**src/rtl/fifo_ctrl.sv**
```systemverilog
// Pointer/flag controller for a FIFO built around a 2-port RAM.
// Generates RAM write/read enables and addresses plus full/empty/count status.
module fifo_ctrl #(
  parameter int ADDR_WIDTH = 4
) (
  input  logic                  clk,
  input  logic                  reset,
  input  logic                  wr,
  input  logic                  rd,
  output logic                  wr_en,
  output logic                  rd_en,
  output logic [ADDR_WIDTH-1:0] w_addr,
  output logic [ADDR_WIDTH-1:0] r_addr,
  output logic                  empty,
  output logic                  full,
  output logic [ADDR_WIDTH:0]   count
);

  localparam logic [ADDR_WIDTH:0]   DEPTH    = (ADDR_WIDTH+1)'(1) << ADDR_WIDTH;
  localparam logic [ADDR_WIDTH:0]   CNT_ONE  = (ADDR_WIDTH+1)'(1);
  localparam logic [ADDR_WIDTH-1:0] PTR_ONE  = ADDR_WIDTH'(1);

  logic [ADDR_WIDTH-1:0] wptr_q, wptr_d;
  logic [ADDR_WIDTH-1:0] rptr_q, rptr_d;
  logic [ADDR_WIDTH:0]   count_q, count_d;

  assign empty  = (count_q == '0);
  assign full   = (count_q == DEPTH);
  assign w_addr = wptr_q;
  assign r_addr = rptr_q;
  assign count  = count_q;

  // Enables are gated by reset so the RAM never sees a write/read while clearing.
  assign wr_en = wr & ~full & ~reset;
  assign rd_en = rd & ~empty & ~reset;

  always_comb begin
    wptr_d  = wptr_q;
    rptr_d  = rptr_q;
    count_d = count_q;
    if (wr_en) wptr_d = wptr_q + PTR_ONE;
    if (rd_en) rptr_d = rptr_q + PTR_ONE;
    case ({wr_en, rd_en})
      2'b10:   count_d = count_q + CNT_ONE;
      2'b01:   count_d = count_q - CNT_ONE;
      default: count_d = count_q;
    endcase
  end

  always_ff @(posedge clk or posedge reset) begin
    if (reset) begin
      wptr_q  <= '0;
      rptr_q  <= '0;
      count_q <= '0;
    end else begin
      wptr_q  <= wptr_d;
      rptr_q  <= rptr_d;
      count_q <= count_d;
    end
  end

endmodule

```
**config.mk**
```make
export PLATFORM = asap7
export DESIGN_NAME = fifo_ctrl
export DESIGN_NICKNAME = d
export VERILOG_FILES = /design/src/rtl/fifo_ctrl.sv
export SDC_FILE = /design/constraint.sdc
export NUM_CORES = 1
export LEC_CHECK = 0
export BUFFER_PORTS_ARGS = -buffer_cell BUFx3_ASAP7_75t_R
export CORE_ASPECT_RATIO = 0.9
export CORE_MARGIN = 1.2
export CORE_UTILIZATION = 47
export CORNER = TC
export DETAILED_ROUTE_END_ITERATION = 10
export GPL_ROUTABILITY_DRIVEN = 0
export GPL_TIMING_DRIVEN = 0
export PLACE_DENSITY = 0.82
export RECOVER_POWER = 100
export SYNTH_ARGS = -nofsm -noshare
export SYNTH_HDL_FRONTEND = slang
export SYNTH_SLANG_ARGS = --single-unit
```
**constraint.sdc**
```tcl
# times in ps, capacitances in fF
create_clock -name clk -period 330 [get_ports clk]
set_input_delay 49.5 -clock clk [delete_from_list [all_inputs] [get_ports clk]]
set_output_delay 49.5 -clock clk [all_outputs]
set_load 10 [all_outputs]
```
**asap7_excerpts/config.mk**
```make
# From asap7/config.mk (excerpt)
# The design's config.mk overrides what is set with ?=.
export DONT_USE_CELLS          = *x1p*_ASAP7* *xp*_ASAP7*
export DONT_USE_CELLS          += SDF* ICG*
export IO_PLACER_H             ?= M4
export IO_PLACER_V             ?= M5
export MIN_ROUTING_LAYER       ?= M2
export MIN_CLK_ROUTING_LAYER   ?= M4
export MAX_ROUTING_LAYER       ?= M7
```
**asap7_excerpts/tech.lef**
```lef
# From asap7/lef/asap7_tech_1x_201209.lef (excerpt)
LAYER M2
  TYPE ROUTING ;
  DIRECTION HORIZONTAL ;
  WIDTH 0.018 ;
  PITCH 0.045 0.036 ;
END M2
LAYER M3
  TYPE ROUTING ;
  DIRECTION VERTICAL ;
  PITCH 0.036 ;
  WIDTH 0.018 ;
END M3
LAYER M4
  TYPE ROUTING ;
  DIRECTION HORIZONTAL ;
  PITCH 0.048 ;
  WIDTH 0.024 ;
END M4
LAYER M5
  TYPE ROUTING ;
  DIRECTION VERTICAL ;
  PITCH 0.048 ;
  WIDTH 0.024 ;
END M5
LAYER M6
  TYPE ROUTING ;
  DIRECTION HORIZONTAL ;
  PITCH 0.064 ;
  WIDTH 0.032 ;
END M6
LAYER M7
  TYPE ROUTING ;
  DIRECTION VERTICAL ;
  PITCH 0.064 ;
  WIDTH 0.032 ;
  TYPE ROUTING ;
  DIRECTION VERTICAL ;
END M7
# From asap7/lef/asap7sc7p5t_28_R_1x_220121a.lef (excerpt)
SITE asap7sc7p5t
  CLASS CORE ;
  SIZE 0.054 BY 0.270 ;
END asap7sc7p5t
```
**asap7_excerpts/setRC.tcl**
```tcl
# From asap7/setRC.tcl (excerpt)
# kohm/um and fF/um, for estimates until the routed wires are extracted.
set_layer_rc -layer M2 -resistance 4.62311E-02 -capacitance 1.84542E-01
set_layer_rc -layer M3 -resistance 3.63251E-02 -capacitance 1.53955E-01
set_layer_rc -layer M4 -resistance 2.03083E-02 -capacitance 1.89434E-01
set_layer_rc -layer M5 -resistance 1.93005E-02 -capacitance 1.71593E-01
set_layer_rc -layer M6 -resistance 1.18619E-02 -capacitance 1.76146E-01
set_layer_rc -layer M7 -resistance 1.25311E-02 -capacitance 1.47030E-01
set_wire_rc -signal -resistance 3.23151E-02 -capacitance 1.73323E-01
set_wire_rc -clock -resistance 5.13971E-02 -capacitance 1.44549E-01
```
**asap7_excerpts/cells.lib**
```liberty
/* An excerpt, not the whole library; the values are those that the flow read. It holds, for a
   selection of cell families, the type with the most total area after synthesis of run 1. Some
   cells of the worst setup path after synthesis of run 1 are included. Some of that path's arcs
   have their delay table, with only the index points near the path's slews and loads. Of an arc's
   conditions, only those that set its delay on the path are kept. All files have the units and
   conditions of the first. Everything else is left out. */
/* asap7/lib/NLDM/asap7sc7p5t_AO_RVT_TT_nldm_211120.lib.gz */
library (asap7sc7p5t_AO_RVT_TT_nldm_211120) {
  delay_model : table_lookup;
  capacitive_load_unit (1,ff);
  leakage_power_unit : "1pW";
  time_unit : "1ps";
  voltage_unit : "1V";
  nom_temperature : 25;
  nom_voltage : 0.7;
  operating_conditions (PVT_0P7V_25C) {
    process : 1;
    temperature : 25;
    voltage : 0.7;
  }
  lu_table_template (delay_template_7x7_x1) {
    variable_1 : input_net_transition;
    variable_2 : total_output_net_capacitance;
  }
  cell (AOI21x1_ASAP7_75t_R) {
    area : 0.11664;
    pin (Y) {
      direction : output;
      function : "(!A1 * !B) + (!A2 * !B)";
      timing () {
        related_pin : "B";
        timing_sense : negative_unate;
        timing_type : combinational;
        when : "(A1 * !A2)";
        cell_rise (delay_template_7x7_x1) {
          index_1 ("20, 40");
          index_2 ("2.88, 5.76, 11.52");
          values ( \
            "23.5692, 34.8207, 57.2122", \
            "30.0869, 41.5055, 63.7484" \
          );
        }
      }
    }
    pin (A1) {
      direction : input;
      capacitance : 1.11252;
      rise_capacitance : 1.09883;
      fall_capacitance : 1.11252;
    }
    pin (A2) {
      direction : input;
      capacitance : 0.963289;
      rise_capacitance : 0.963289;
      fall_capacitance : 0.962465;
    }
    pin (B) {
      direction : input;
      capacitance : 1.13437;
      rise_capacitance : 1.13437;
      fall_capacitance : 1.1324;
    }
  }
}
/* asap7/lib/NLDM/asap7sc7p5t_INVBUF_RVT_TT_nldm_220122.lib.gz */
library (asap7sc7p5t_INVBUF_RVT_TT_nldm_211120) {
  lu_table_template (delay_template_7x7_x1) {
    variable_1 : input_net_transition;
    variable_2 : total_output_net_capacitance;
  }
  cell (INVx1_ASAP7_75t_R) {
    area : 0.04374;
    leakage_power () {
      value : 51.1588;
    }
    pin (Y) {
      direction : output;
      function : "!A";
      timing () {
        related_pin : "A";
        timing_sense : negative_unate;
        timing_type : combinational;
        cell_rise (delay_template_7x7_x1) {
          index_1 ("20, 40, 80");
          index_2 ("0.72, 1.44, 2.88");
          values ( \
            "11.5932, 15.2686, 21.1646", \
            "15.6899, 20.6986, 28.2361", \
            "21.0838, 28.1233, 38.7407" \
          );
        }
      }
    }
    pin (A) {
      direction : input;
      capacitance : 0.619928;
      rise_capacitance : 0.619928;
      fall_capacitance : 0.619647;
    }
  }
}
/* asap7/lib/NLDM/asap7sc7p5t_SEQ_RVT_TT_nldm_220123.lib */
library (asap7sc7p5t_SEQ_RVT_TT_nldm_220123) {
  lu_table_template (delay_template_7x7) {
    variable_1 : input_net_transition;
    variable_2 : total_output_net_capacitance;
  }
  cell (DFFASRHQNx1_ASAP7_75t_R) {
    area : 0.37908;
    leakage_power () {
      value : 288.555;
    }
    pin (QN) {
      direction : output;
      function : "IQN";
      timing () {
        related_pin : "CLK";
        timing_sense : non_unate;
        timing_type : rising_edge;
        cell_fall (delay_template_7x7) {
          index_1 ("5, 10");
          index_2 ("1.44, 2.88, 5.76, 11.52");
          values ( \
            "58.133, 67.2161, 80.6453, 102.26", \
            "59.8579, 68.9454, 82.3745, 103.994" \
          );
        }
      }
    }
    pin (CLK) {
      direction : input;
      capacitance : 0.462899;
      rise_capacitance : 0.462899;
      fall_capacitance : 0.461096;
    }
    pin (D) {
      direction : input;
      capacitance : 0.561679;
      rise_capacitance : 0.561679;
      fall_capacitance : 0.558755;
    }
    pin (RESETN) {
      direction : input;
      capacitance : 0.73979;
      rise_capacitance : 0.73979;
      fall_capacitance : 0.737324;
    }
    pin (SETN) {
      direction : input;
      capacitance : 1.07945;
      rise_capacitance : 1.07724;
      fall_capacitance : 1.07945;
    }
    ff (IQN,IQNN) {
      clear : "!SETN";
      clocked_on : "CLK";
      next_state : "!D";
      preset : "!RESETN";
    }
  }
}
/* asap7/lib/NLDM/asap7sc7p5t_SIMPLE_RVT_TT_nldm_211120.lib.gz */
library (asap7sc7p5t_SIMPLE_RVT_TT_nldm_211120) {
  lu_table_template (delay_template_7x7_x1) {
    variable_1 : input_net_transition;
    variable_2 : total_output_net_capacitance;
  }
  cell (AND5x2_ASAP7_75t_R) {
    area : 0.2916;
    pin (Y) {
      direction : output;
      function : "(A * B * C * D * E)";
      timing () {
        related_pin : "E";
        timing_sense : positive_unate;
        timing_type : combinational;
        cell_fall (delay_template_7x7_x1) {
          index_1 ("20, 40, 80");
          index_2 ("5.76, 11.52");
          values ( \
            "41.3884, 51.5663", \
            "49.0581, 59.3141", \
            "61.8965, 72.0438" \
          );
        }
      }
    }
    pin (A) {
      direction : input;
      capacitance : 0.997415;
      rise_capacitance : 0.99156;
      fall_capacitance : 0.997415;
    }
    pin (B) {
      direction : input;
      capacitance : 0.948971;
      rise_capacitance : 0.948971;
      fall_capacitance : 0.914831;
    }
    pin (C) {
      direction : input;
      capacitance : 0.977818;
      rise_capacitance : 0.977818;
      fall_capacitance : 0.94302;
    }
    pin (D) {
      direction : input;
      capacitance : 0.947618;
      rise_capacitance : 0.947618;
      fall_capacitance : 0.90668;
    }
    pin (E) {
      direction : input;
      capacitance : 0.934934;
      rise_capacitance : 0.934934;
      fall_capacitance : 0.895598;
    }
  }
  cell (FAx1_ASAP7_75t_R) {
    area : 0.20412;
    pin (CON) {
      direction : output;
      function : "(!A * !B) + (!A * !CI) + (!B * !CI)";
      timing () {
        related_pin : "CI";
        timing_sense : negative_unate;
        timing_type : combinational;
        when : "(A * !B)";
        cell_fall (delay_template_7x7_x1) {
          index_1 ("10, 20, 40, 80, 160");
          index_2 ("0.72, 1.44, 2.88");
          values ( \
            "15.781, 20.0678, 28.4641", \
            "18.8853, 23.1991, 31.6901", \
            "24.4416, 29.6789, 38.1638", \
            "31.9266, 38.7484, 50.0536", \
            "41.321, 50.6733, 65.5858" \
          );
        }
      }
    }
    pin (SN) {
      direction : output;
      function : "(A * B * !CI) + (A * !B * CI) + (!A * B * CI) + (!A * !B * !CI)";
    }
    pin (A) {
      direction : input;
      capacitance : 1.82696;
      rise_capacitance : 1.82329;
      fall_capacitance : 1.82696;
    }
    pin (B) {
      direction : input;
      capacitance : 1.99671;
      rise_capacitance : 1.99586;
      fall_capacitance : 1.99671;
    }
    pin (CI) {
      direction : input;
      capacitance : 1.49446;
      rise_capacitance : 1.4923;
      fall_capacitance : 1.49446;
    }
  }
  cell (OR3x2_ASAP7_75t_R) {
    area : 0.10206;
    pin (Y) {
      direction : output;
      function : "(A) + (B) + (C)";
      timing () {
        related_pin : "C";
        timing_sense : positive_unate;
        timing_type : combinational;
        cell_fall (delay_template_7x7_x1) {
          index_1 ("20, 40, 80, 160");
          index_2 ("2.88, 5.76");
          values ( \
            "42.3487, 48.9779", \
            "46.2295, 52.843", \
            "52.4161, 59.243", \
            "61.8759, 69.0057" \
          );
        }
      }
    }
    pin (A) {
      direction : input;
      capacitance : 0.59146;
      rise_capacitance : 0.59146;
      fall_capacitance : 0.590717;
    }
    pin (B) {
      direction : input;
      capacitance : 0.551112;
      rise_capacitance : 0.539741;
      fall_capacitance : 0.551112;
    }
    pin (C) {
      direction : input;
      capacitance : 0.58047;
      rise_capacitance : 0.568895;
      fall_capacitance : 0.58047;
    }
  }
  cell (XNOR2x2_ASAP7_75t_R) {
    area : 0.16038;
    leakage_power () {
      value : 236.537;
    }
    pin (Y) {
      direction : output;
      function : "(A * B) + (!A * !B)";
      timing () {
        related_pin : "B";
        timing_sense : negative_unate;
        timing_type : combinational;
        when : "!A";
        cell_rise (delay_template_7x7_x1) {
          index_1 ("10, 20");
          index_2 ("1.44, 2.88");
          values ( \
            "29.7374, 33.0178", \
            "32.7222, 36.0274" \
          );
        }
      }
    }
    pin (A) {
      direction : input;
      capacitance : 0.972655;
      rise_capacitance : 0.968393;
      fall_capacitance : 0.972655;
    }
    pin (B) {
      direction : input;
      capacitance : 0.940348;
      rise_capacitance : 0.940348;
      fall_capacitance : 0.83577;
    }
  }
}
```
# Cells and area after synthesis of run 1, for the excerpt's cell types
# cell_type n total_area_um2
set synth_cells_by_type {}
lappend synth_cells_by_type {DFFASRHQNx1 13 4.928}
lappend synth_cells_by_type {XNOR2x2 7 1.123}
lappend synth_cells_by_type {INVx1 21 0.919}
lappend synth_cells_by_type {FAx1 2 0.408}
lappend synth_cells_by_type {AND5x2 1 0.292}
lappend synth_cells_by_type {AOI21x1 1 0.117}
lappend synth_cells_by_type {OR3x2 1 0.102}
lappend synth_cells_by_type {{types not in the excerpt (16)} 29 3.091}
lappend synth_cells_by_type {total 75 10.979}

# Slew, load and delay along the worst setup path after synthesis of run 1
# OpenSTA, ideal clock, no wires.
dict set report synth_launch {
  path_type {flip-flop to flip-flop}
  launch_clock_arrival_ps 0.0
}
# cell_type arc edge_in_out in_slew_ps fanout load_fF cell_delay_ps
set synth_arcs {}
lappend synth_arcs {DFFASRHQNx1 {CLK -> QN} {rise -> fall} 0.0 6 4.13 71.3}
lappend synth_arcs {AND5x2 {E -> Y} {fall -> fall} 46.1 3 11.46 61.2}
lappend synth_arcs {OR3x2 {C -> Y} {fall -> fall} 43.6 6 4.58 50.7}
lappend synth_arcs {AOI21x1 {B -> Y} {fall -> rise} 25.5 3 4.04 29.9}
lappend synth_arcs {FAx1 {CI -> CON} {rise -> fall} 43.4 3 1.72 32.2}
lappend synth_arcs {INVx1 {A -> Y} {fall -> rise} 54.7 1 1.49 23.7}
lappend synth_arcs {FAx1 {CI -> CON} {rise -> fall} 27.3 2 1.62 26.6}
lappend synth_arcs {INVx1 {A -> Y} {fall -> rise} 48.2 1 0.96 18.6}
lappend synth_arcs {NOR2x1 {A -> Y} {rise -> fall} 21.1 1 0.41 12.7}
lappend synth_arcs {AO22x1 {A2 -> Y} {fall -> fall} 11.5 1 0.84 26.8}
lappend synth_arcs {XNOR2x2 {B -> Y} {fall -> rise} 12.1 1 0.56 28.4}
dict set report synth_path_end {
  arrival_ps 382.2
  required_ps 311.0
  slack_ps -71.1
}

==> results.yml, run 1 <==
synthesis:
  yosysMostFrequentCell: "INVx1"
  yosysTopAreaCellShare: 0.449
  netlist_area_um2: 11.0
  syn_inst: 75
  avgSynthCellArea_um2: 0.146
  yosysUniqueCellTypes: 23
  ys_ff_latch: 13
  synthArstFlopShare: 1.00
  yosysSeqAreaShare: 0.449
  netlist.top_cell.by_area: "DFFASRHQNx1"
  synthFlopType: "DFFASRHQNx1"
  yosys-top-cells-count: "21 x INVx1, 13 x DFFASRHQNx1, 7 x XNOR2x2"
  yosys_warnings: 1
  synth.area.top_cells: "DFFASRHQNx1 45%, XNOR2x2 10%, INVx1 8.4%, FAx1 3.7%, AO21x1 3.2%"
finish:
  drive_gt1_frac: 0.452
  antenna_cells: 0
  seq_area_um2: 4.93
  fin_nets: 131
  final_util: 0.710
  multi_input_area_um2: 5.10
  fillers: 133
  synthToLayoutAreaGrowth_pct: 40.4
  fin_area_um2: 15.4
power:
  clkPwrFrac: 0.072
  comb_power_share: 0.664
  ir_worst_vdd_uv: 9180
  seq_power_share: 0.264
  switching_share: 0.506
  p_total_uw: 376
  power.density_nw_per_um2: 24400
  p_int_uw: 186
  leakage_uw: 0.0103
  p_sw_uw: 190
timing:
  finalHoldViolCount: 0
  fin_ws_ps: -4.97
  setup_violations: 2
  rsz0062_at_grt: "true"
  tightestPinTransition_ps: 122
  min_period_ps: 335
  fmax_mhz: 2990
  relSlewSlack: 0.619
  drv_slew: 0
  period_share: 1.02
  final.setup.tns_ps: -9.07
  fin_skew_ps: 3.07
worst_setup_path:
  cp-start-kind: "flop"
  r2r-start: "count[3]$_DFFE_PP0P_"
  critPathBufInv: 2
  required_ps: 358
  crit_cells: 10
  cp_top_family: "simple AND/OR/NAND/NOR gates"
  cpPeakStageDelay_ps: 68
  crit_type: "reg2reg"
  worst_ep_arrival_time_ps: 363
  startpoint: "count[3]$_DFFE_PP0P_"
  cp_cell_sequence: "AND5x2 > OR3x2 > AOI21x1 > FAx1 > INVx1 > FAx1 > INVx1 > NOR2x1 > AO22x2 > XNOR2x2"
  crit_slowest_cell: "DFFASRHQNx1"
  rr_worst_depth: 10
  critPathMaxFanout: 2
  end_kind: "flop"
placement:
  place_area_um2: 14.2
  io_buffers: 20
  detailedPlace.worstSlack_ps: -55.0
  place_hpwl_um: 149
clock_tree:
  htree_levels: 1
  root_buffer: "BUFx2"
  cts_tree: "built"
  cts.sinks: 13
  clk_pin_slew_worst_paths_ps: 24
  cts_buffers: 3
  clk_path_buf_depth: 2
  cts-hold-fix-buffers: 0
  insertion_delay_ps: 41
floorplan:
  die_h_um: 6.99
  die_w_um: 7.49
  dieArea_um2: 52.3
  initial_core_util: 0.506
  io_pins: 21
  core_um2: 21.7
  fp-row-count: 16
grt:
  grt_pass1_vias: 782
  groute.usage.overall: 0.0523
  overflow: 0
  grt_pass1_wl_um: 347
  grt_max_degree: 15
drt:
  drcViolationCount: 0
  routed_wl_um: 198
  via_count: 795
  postRouteAntennaNets: 0
  firstDrtPassIters: 3
  routed_via_density: 5.10
  drtIter0Drc: 13
  wire_per_inst_um: 1.27
run_status:
  violations: "negative setup slack"
  status: "finished, violations left"
flow_run:
  cap_violations: 0
worst_hold_path:
  min_path_type: "in2async"
through the flow:
stage / cells / hold slack (ps)
2_1_floorplan: 87 / 57.1
4_1_cts: 154 / 33.5
6_report: 156 / 35.5
5_1_grt: 156 / 38.8
3_5_place_dp: 139 / 58.9
3_3_place_gp: 139 / 58.6
state kept, by name, summed over array words and instances, names as in the netlist:
name	flops
count	5
r_addr	4
w_addr	4
layout by cell type, fill, tap and decap left out, drive strengths merged:
| master | n |
|---|---|
| OA21 | 2 |
| OAI21 | 1 |
| NAND2 | 3 |
| OR3 | 3 |
| AOI21 | 1 |
| AND2 | 3 |
| AND3 | 1 |
| INV | 21 |
| FA | 2 |
| BUF | 37 |
| NOR2 | 4 |
| AOI221 | 1 |
| AO21 | 4 |
| AND4 | 1 |
| TIEHI | 13 |
| AO211 | 1 |
| AO22 | 1 |
| AND5 | 1 |
| OR4 | 1 |
| DFFASRHQN | 13 |
| OR2 | 1 |
| XNOR2 | 9 |
per-layer routing:
metal	vias up	global-route usage	routed length, µm
M7	-	0	0
M4	17	0.0270	21
M5	0	0.0267	11
M1	305	-	-
M3	47	0.102	92
M2	426	0.102	72
M6	0	0	0
cell families after synthesis:
kind of cell    synth area share
buf+inv                   0.0837
simple gates               0.169
flops                      0.449
compound gates             0.124
xor+xnor                   0.134
fa+ha+maj                 0.0372
other cells              0.00398
path summary, 6_finish.rpt:
path                                          to  slack (ps)
min                         count[1]$_DFFE_PP0P_          36
max reg2reg                 count[3]$_DFFE_PP0P_          -5
max                         count[3]$_DFFE_PP0P_          -5
min reg2reg                r_addr[3]$_DFFE_PP0P_          58
min in group clk           r_addr[3]$_DFFE_PP0P_          58
max in group asynchronous  r_addr[0]$_DFFE_PP0P_         267
layout make-up:
type / count / share of cell area
multi-input combinational: 40 / 0.331
sequential: 13 / 0.320
timing repair buffer: 33 / 0.173
tap: 32 / 0.0605
inverter: 21 / 0.0596
tie: 13 / 0.0369
clock buffer: 4 / 0.0189
power by group through the flow:
stage | clock network (µW) | logic, µW | registers [µW]
after floorplan | 0 | 184 | 104
after global placement | 0 | 229 | 107
after detailed placement | 0 | 230 | 107
after CTS | 27.4 | 260 | 99.5
after global routing | 29.0 | 260 | 101
final | 26.9 | 249 | 99.3
worst register-to-register path: cells and delay by family (launching register included):
kind	cells	stage delay, ps
AO/OA/AOI/OAI	2	47
XOR/XNOR	1	28
adder cells (fa/ha/maj)	2	53
buffers and inverters	2	37
flip-flops	1	68
AND/OR/NAND/NOR	3	88
repair_timing:
item	CTS	global route
pin swaps	8	3
setup buffers	11	2
resized for setup	0	2
setup endpoints to repair	3	4
Power figures use the tool's default switching activity.
==> run 2: changes to the inputs <==
--- a/config.mk
+++ b/config.mk
@@ -10,3 +10,3 @@
 export CORE_MARGIN = 1.2
-export CORE_UTILIZATION = 47
+export CORE_UTILIZATION = 56
 export CORNER = TC
@@ -14,4 +14,3 @@
 export GPL_ROUTABILITY_DRIVEN = 0
-export GPL_TIMING_DRIVEN = 0
-export PLACE_DENSITY = 0.82
+export PLACE_DENSITY = 0.91
 export RECOVER_POWER = 100
==> constraint.sdc (replaced) <==
# times in ps, capacitances in fF
create_clock -name clk -period 420 [get_ports clk]
set_input_delay 105 -clock clk [delete_from_list [all_inputs] [get_ports clk]]
set_output_delay 105 -clock clk [all_outputs]
set_load 10 [all_outputs]
==> results.yml, run 2 (synthesis results as in run 1) <==
run_status:
  status: "finished, final reports clean"
worst_hold_path:
  hold_path.startpoint: "r_addr[3]$_DFFE_PP0P_"
  min_path_type: "reg2reg"
  holdPathStages: 1
  holdPathEnd: "r_addr[3]$_DFFE_PP0P_"
timing:
  finalHoldViolCount: 0
  tightestPinTransition_ps: 72.8
  fin_skew_ps: 2.58
  final.setup.tns_ps: 0
  fmax_mhz: 2530
  relSlewSlack: 0.773
  setup_violations: 0
  rsz0062_at_grt: "false"
  period_share: 0.940
  drv_slew: 0
  min_period_ps: 395
clock_tree:
  clk_pin_slew_worst_paths_ps: 24
  clk_path_buf_depth: 2
  root_buffer: "BUFx2"
  post_cts_resized: 0
  cts_buffers: 3
  cts-hold-fix-buffers: 0
  htree_levels: 1
  cts.sinks: 13
  cts_tree: "built"
  cts_setup_buffers: 0
  insertion_delay_ps: 42
worst_setup_path:
  r2r_end: "count[3]$_DFFE_PP0P_"
  cp-start-kind: "flop"
  rr_worst_depth: 10
  required_ps: 448
  r2r-start: "count[2]$_DFFE_PP0P_"
  cp_top_family: "simple AND/OR/NAND/NOR gates"
  cpPeakStageDelay_ps: 77
  critPathBufInv: 2
  worst_ep_arrival_time_ps: 423
  r2r_slack_ps: 25
  crit_slowest_cell: "DFFASRHQNx1"
  critPathMaxFanout: 6
  end_kind: "flop"
  crit_type: "reg2reg"
  cp_cell_sequence: "AND5x1 > OR3x1 > AOI21x1 > FAx1 > INVx1 > FAx1 > INVx1 > NOR2x1 > AO22x1 > XNOR2x2"
grt:
  grt_pass1_wl_um: 342
  grt_pass1_vias: 789
  overflow: 0
  groute.usage.overall: 0.0596
  grt_max_degree: 14
finish:
  fillers: 107
  drive_gt1_frac: 0.363
  fin_nets: 120
  antenna_cells: 0
  final_cell_mix: "24 x BUFx2, 21 x INVx1, 13 x DFFASRHQNx1, 13 x TIEHIx1, 7 x XNOR2x2"
  layout_commonest_cell: "BUFx2"
  synthToLayoutAreaGrowth_pct: 28.4
  fin_area_um2: 14.1
  largest_register_ffs: 5
floorplan:
  dieArea_um2: 46.6
  die_h_um: 6.60
  initial_core_util: 0.591
  io_pins: 21
  die_w_um: 7.07
  fp-row-count: 15
  core_um2: 18.6
flow_run:
  cap_violations: 0
drt:
  drcViolationCount: 0
  postRouteAntennaNets: 0
  via_count: 777
  routed_via_density: 5.43
  drtIter0Drc: 13
  wire_per_inst_um: 1.42
  firstDrtPassIters: 2
  routed_wl_um: 203
placement:
  place_area_um2: 14.3
  io_buffers: 20
  place_hpwl_um: 166
power:
  ir_worst_vdd_uv: 6760
  power.density_nw_per_um2: 19800
  leakage_uw: 0.00848
-- run 2: per-stage QoR --
step	hold WS [ps]	utilization	setup slack [ps]	total power, µW	cells
2_1_floorplan	57.1	-	18.9	227	87
3_3_place_gp	58.5	0.769	28.8	267	139
3_5_place_dp	59.1	0.769	20.1	270	139
4_1_cts	58.4	0.785	31.6	291	143
5_1_grt	60.9	0.758	10.6	288	143
6_report	58.5	0.758	25.1	279	143
-- run 2: how the worst max path moves through the flow --
| stage | to | startpoint | slack [ps] | cells after the start |
|---|---|---|---|---|
| after floorplan | count[3]$_DFFE_PP0P_ | count[3]$_DFFE_PP0P_ | 19 | 10 |
| after global placement | count[3]$_DFFE_PP0P_ | rd | 29 | 11 |
| after detailed placement | count[3]$_DFFE_PP0P_ | rd | 20 | 11 |
| after CTS | count[3]$_DFFE_PP0P_ | count[2]$_DFFE_PP0P_ | 32 | 10 |
| after global routing | count[3]$_DFFE_PP0P_ | count[2]$_DFFE_PP0P_ | 11 | 10 |
| final | count[3]$_DFFE_PP0P_ | count[2]$_DFFE_PP0P_ | 25 | 10 |
-- run 2: final cells by class --
cell class                 instances  area [µm²]  share of cell area
clock buffer                       4       0.292              0.0207
inverter                          21       0.919              0.0651
multi-input combinational         40        4.88               0.346
sequential                        13        4.93               0.350
tap                               30       0.875              0.0620
tie                               13       0.569              0.0403
timing repair buffer              22        1.63               0.116
-- run 2: where the power goes --
| part | switching (µW) | internal [µW] | total, µW |
|---|---|---|---|
| clock network | 11.8 | 9.66 | 21.5 |
| registers | 14.4 | 65.8 | 80.3 |
| logic | 120 | 56.9 | 177 |
| total | 147 | 132 | 279 |
-- run 2: metal layers --
| layer | global-route usage | wire length [µm] |
|---|---|---|
| M3 | 0.132 | 103 |
| M4 | 0.0187 | 19 |
| M6 | 0 | 0 |
| M2 | 0.103 | 66 |
| M7 | 0 | 0 |
| M5 | 0.0386 | 14 |
==> run 3: changes to the inputs <==
BUFFER_PORTS_ARGS = -buffer_cell BUFx2_ASAP7_75t_R   (was -buffer_cell BUFx3_ASAP7_75t_R)
==> results.yml, run 3 (synthesis results as in run 1) <==
power:
  leakage_uw: 0.00864
  p_sw_uw: 146
  clkPwrFrac: 0.103
  switching_share: 0.513
  power.density_nw_per_um2: 20100
  p_int_uw: 139
  comb_power_share: 0.608
  ir_worst_vdd_uv: 6310
  seq_power_share: 0.289
worst_hold_path:
  min_path_type: "reg2reg"
  holdPathStages: 1
  holdPathEnd: "r_addr[3]$_DFFE_PP0P_"
  hold_path.startpoint: "r_addr[3]$_DFFE_PP0P_"
finish:
  largest_register_ffs: 5
  fin_area_um2: 14.1
  final_cell_mix: "24 x BUFx2, 21 x INVx1, 13 x DFFASRHQNx1, 13 x TIEHIx1, 7 x XNOR2x2"
  layout_commonest_cell: "BUFx2"
  synthToLayoutAreaGrowth_pct: 28.8
  drive_gt1_frac: 0.366
  fin_nets: 119
  antenna_cells: 0
worst_setup_path:
  critPathMaxFanout: 6
  critPathBufInv: 3
  required_ps: 315
  end_kind: "output pin"
  critPathMostFrequentCell: "BUFx2"
  crit_cells: 5
  startpoint: "count[3]$_DFFE_PP0P_"
  r2r_end: "count[3]$_DFFE_PP0P_"
  worst_ep_arrival_time_ps: 293
  cpPeakStageDelay_ps: 82
  crit_type: "reg2out"
  r2r_slack_ps: 37
  cp_cell_sequence: "AND5x1 > OR3x2 > BUFx2 > INVx1 > BUFx2"
  crit_slowest_cell: "DFFASRHQNx1"
  rr_worst_depth: 10
  r2r-start: "count[3]$_DFFE_PP0P_"
  cp_top_family: "simple AND/OR/NAND/NOR gates"
  cp-start-kind: "flop"
timing:
  setup_violations: 0
  fin_skew_ps: 3.42
  fmax_mhz: 2510
  period_share: 0.947
  min_period_ps: 398
  relSlewSlack: 0.625
  rsz0062_at_grt: "false"
  tightestPinTransition_ps: 120
  finalHoldViolCount: 0
  final.setup.tns_ps: 0
  whs_ps: 58.4
  drv_slew: 0
floorplan:
  die_h_um: 6.60
  fp-row-count: 15
  io_pins: 21
  initial_core_util: 0.591
  dieArea_um2: 46.6
  die_w_um: 7.07
  core_um2: 18.6
drt:
  routed_wl_um: 186
  firstDrtPassIters: 2
  drcViolationCount: 0
  postRouteAntennaNets: 0
  routed_via_density: 5.26
  wire_per_inst_um: 1.31
  via_count: 747
  drtIter0Drc: 9
clock_tree:
  clk_pin_slew_worst_paths_ps: 25
  cts.sinks: 13
  post_cts_resized: 0
  cts-hold-fix-buffers: 0
  insertion_delay_ps: 42
  htree_levels: 1
  clk_path_buf_depth: 2
  cts_setup_buffers: 0
  cts_buffers: 3
  root_buffer: "BUFx2"
  cts_tree: "built"
grt:
  grt.busiest_layer: "M3"
  grt_max_degree: 15
  gr-usage-m2: 0.104
  overflow: 0
  groute.usage.overall: 0.0549
  m3_usage: 0.113
  grt_pass1_vias: 736
  grt_pass1_wl_um: 318
  m4_usage: 0.0196
placement:
  io_buffers: 20
  place_area_um2: 13.9
  place_hpwl_um: 160
run_status:
  status: "finished, final reports clean"
flow_run:
  cap_violations: 0
run 3: cell types whose count changed in the layout (fill, tap and decap cells not counted):
| cell | previous run | this run |
|---|---|---|
| BUFx10 | 0 | 1 |
| BUFx3 | 2 | 0 |
| OR3x2 | 0 | 1 |
| OR3x1 | 3 | 2 |
run 3: final cells by class:
| type | count | area (µm²) |
|---|---|---|
| multi-input cells | 40 | 4.90 |
| fillers | 104 | 4.45 |
| well taps | 30 | 0.875 |
| tie cells | 13 | 0.569 |
| inverters | 21 | 0.919 |
| repair buffers | 21 | 1.53 |
| flip-flops and latches | 13 | 4.93 |
| clock buffers | 4 | 0.423 |
run 3: worst max path at each step:
stage,slack [ps],to
2_1_floorplan,19,count[3]$_DFFE_PP0P_
4_1_cts,23,rd_en
5_1_grt,11,rd_en
3_3_place_gp,34,count[3]$_DFFE_PP0P_
6_report,22,rd_en
3_5_place_dp,27,count[3]$_DFFE_PP0P_
run 3: layer usage:
layer,up-vias,wire (µm)
M3,43,93
M2,409,64
M7,-,0
M6,0,0
M1,282,-
M5,0,12
M4,13,15
run 3: power groups by stage:
stage	Combinational (µW)	Sequential, µW	Clock [µW]
after detailed placement	175	84.7	0
after global routing	179	83.6	30.9
after CTS	175	83.5	29.7
after floorplan	145	82.1	0
after global placement	172	84.1	0
final	173	82.3	29.4
run 3: through the flow:
step / total power (µW) / setup WS (ps) / utilization / std cells
global placement: 256 / 33.7 / 0.749 / 138
CTS: 288 / 23.4 / 0.772 / 142
finish: 285 / 22.3 / 0.761 / 142
global route: 294 / 10.9 / 0.761 / 142
floorplan: 227 / 18.9 / - / 87
detailed placement: 259 / 26.6 / 0.749 / 138
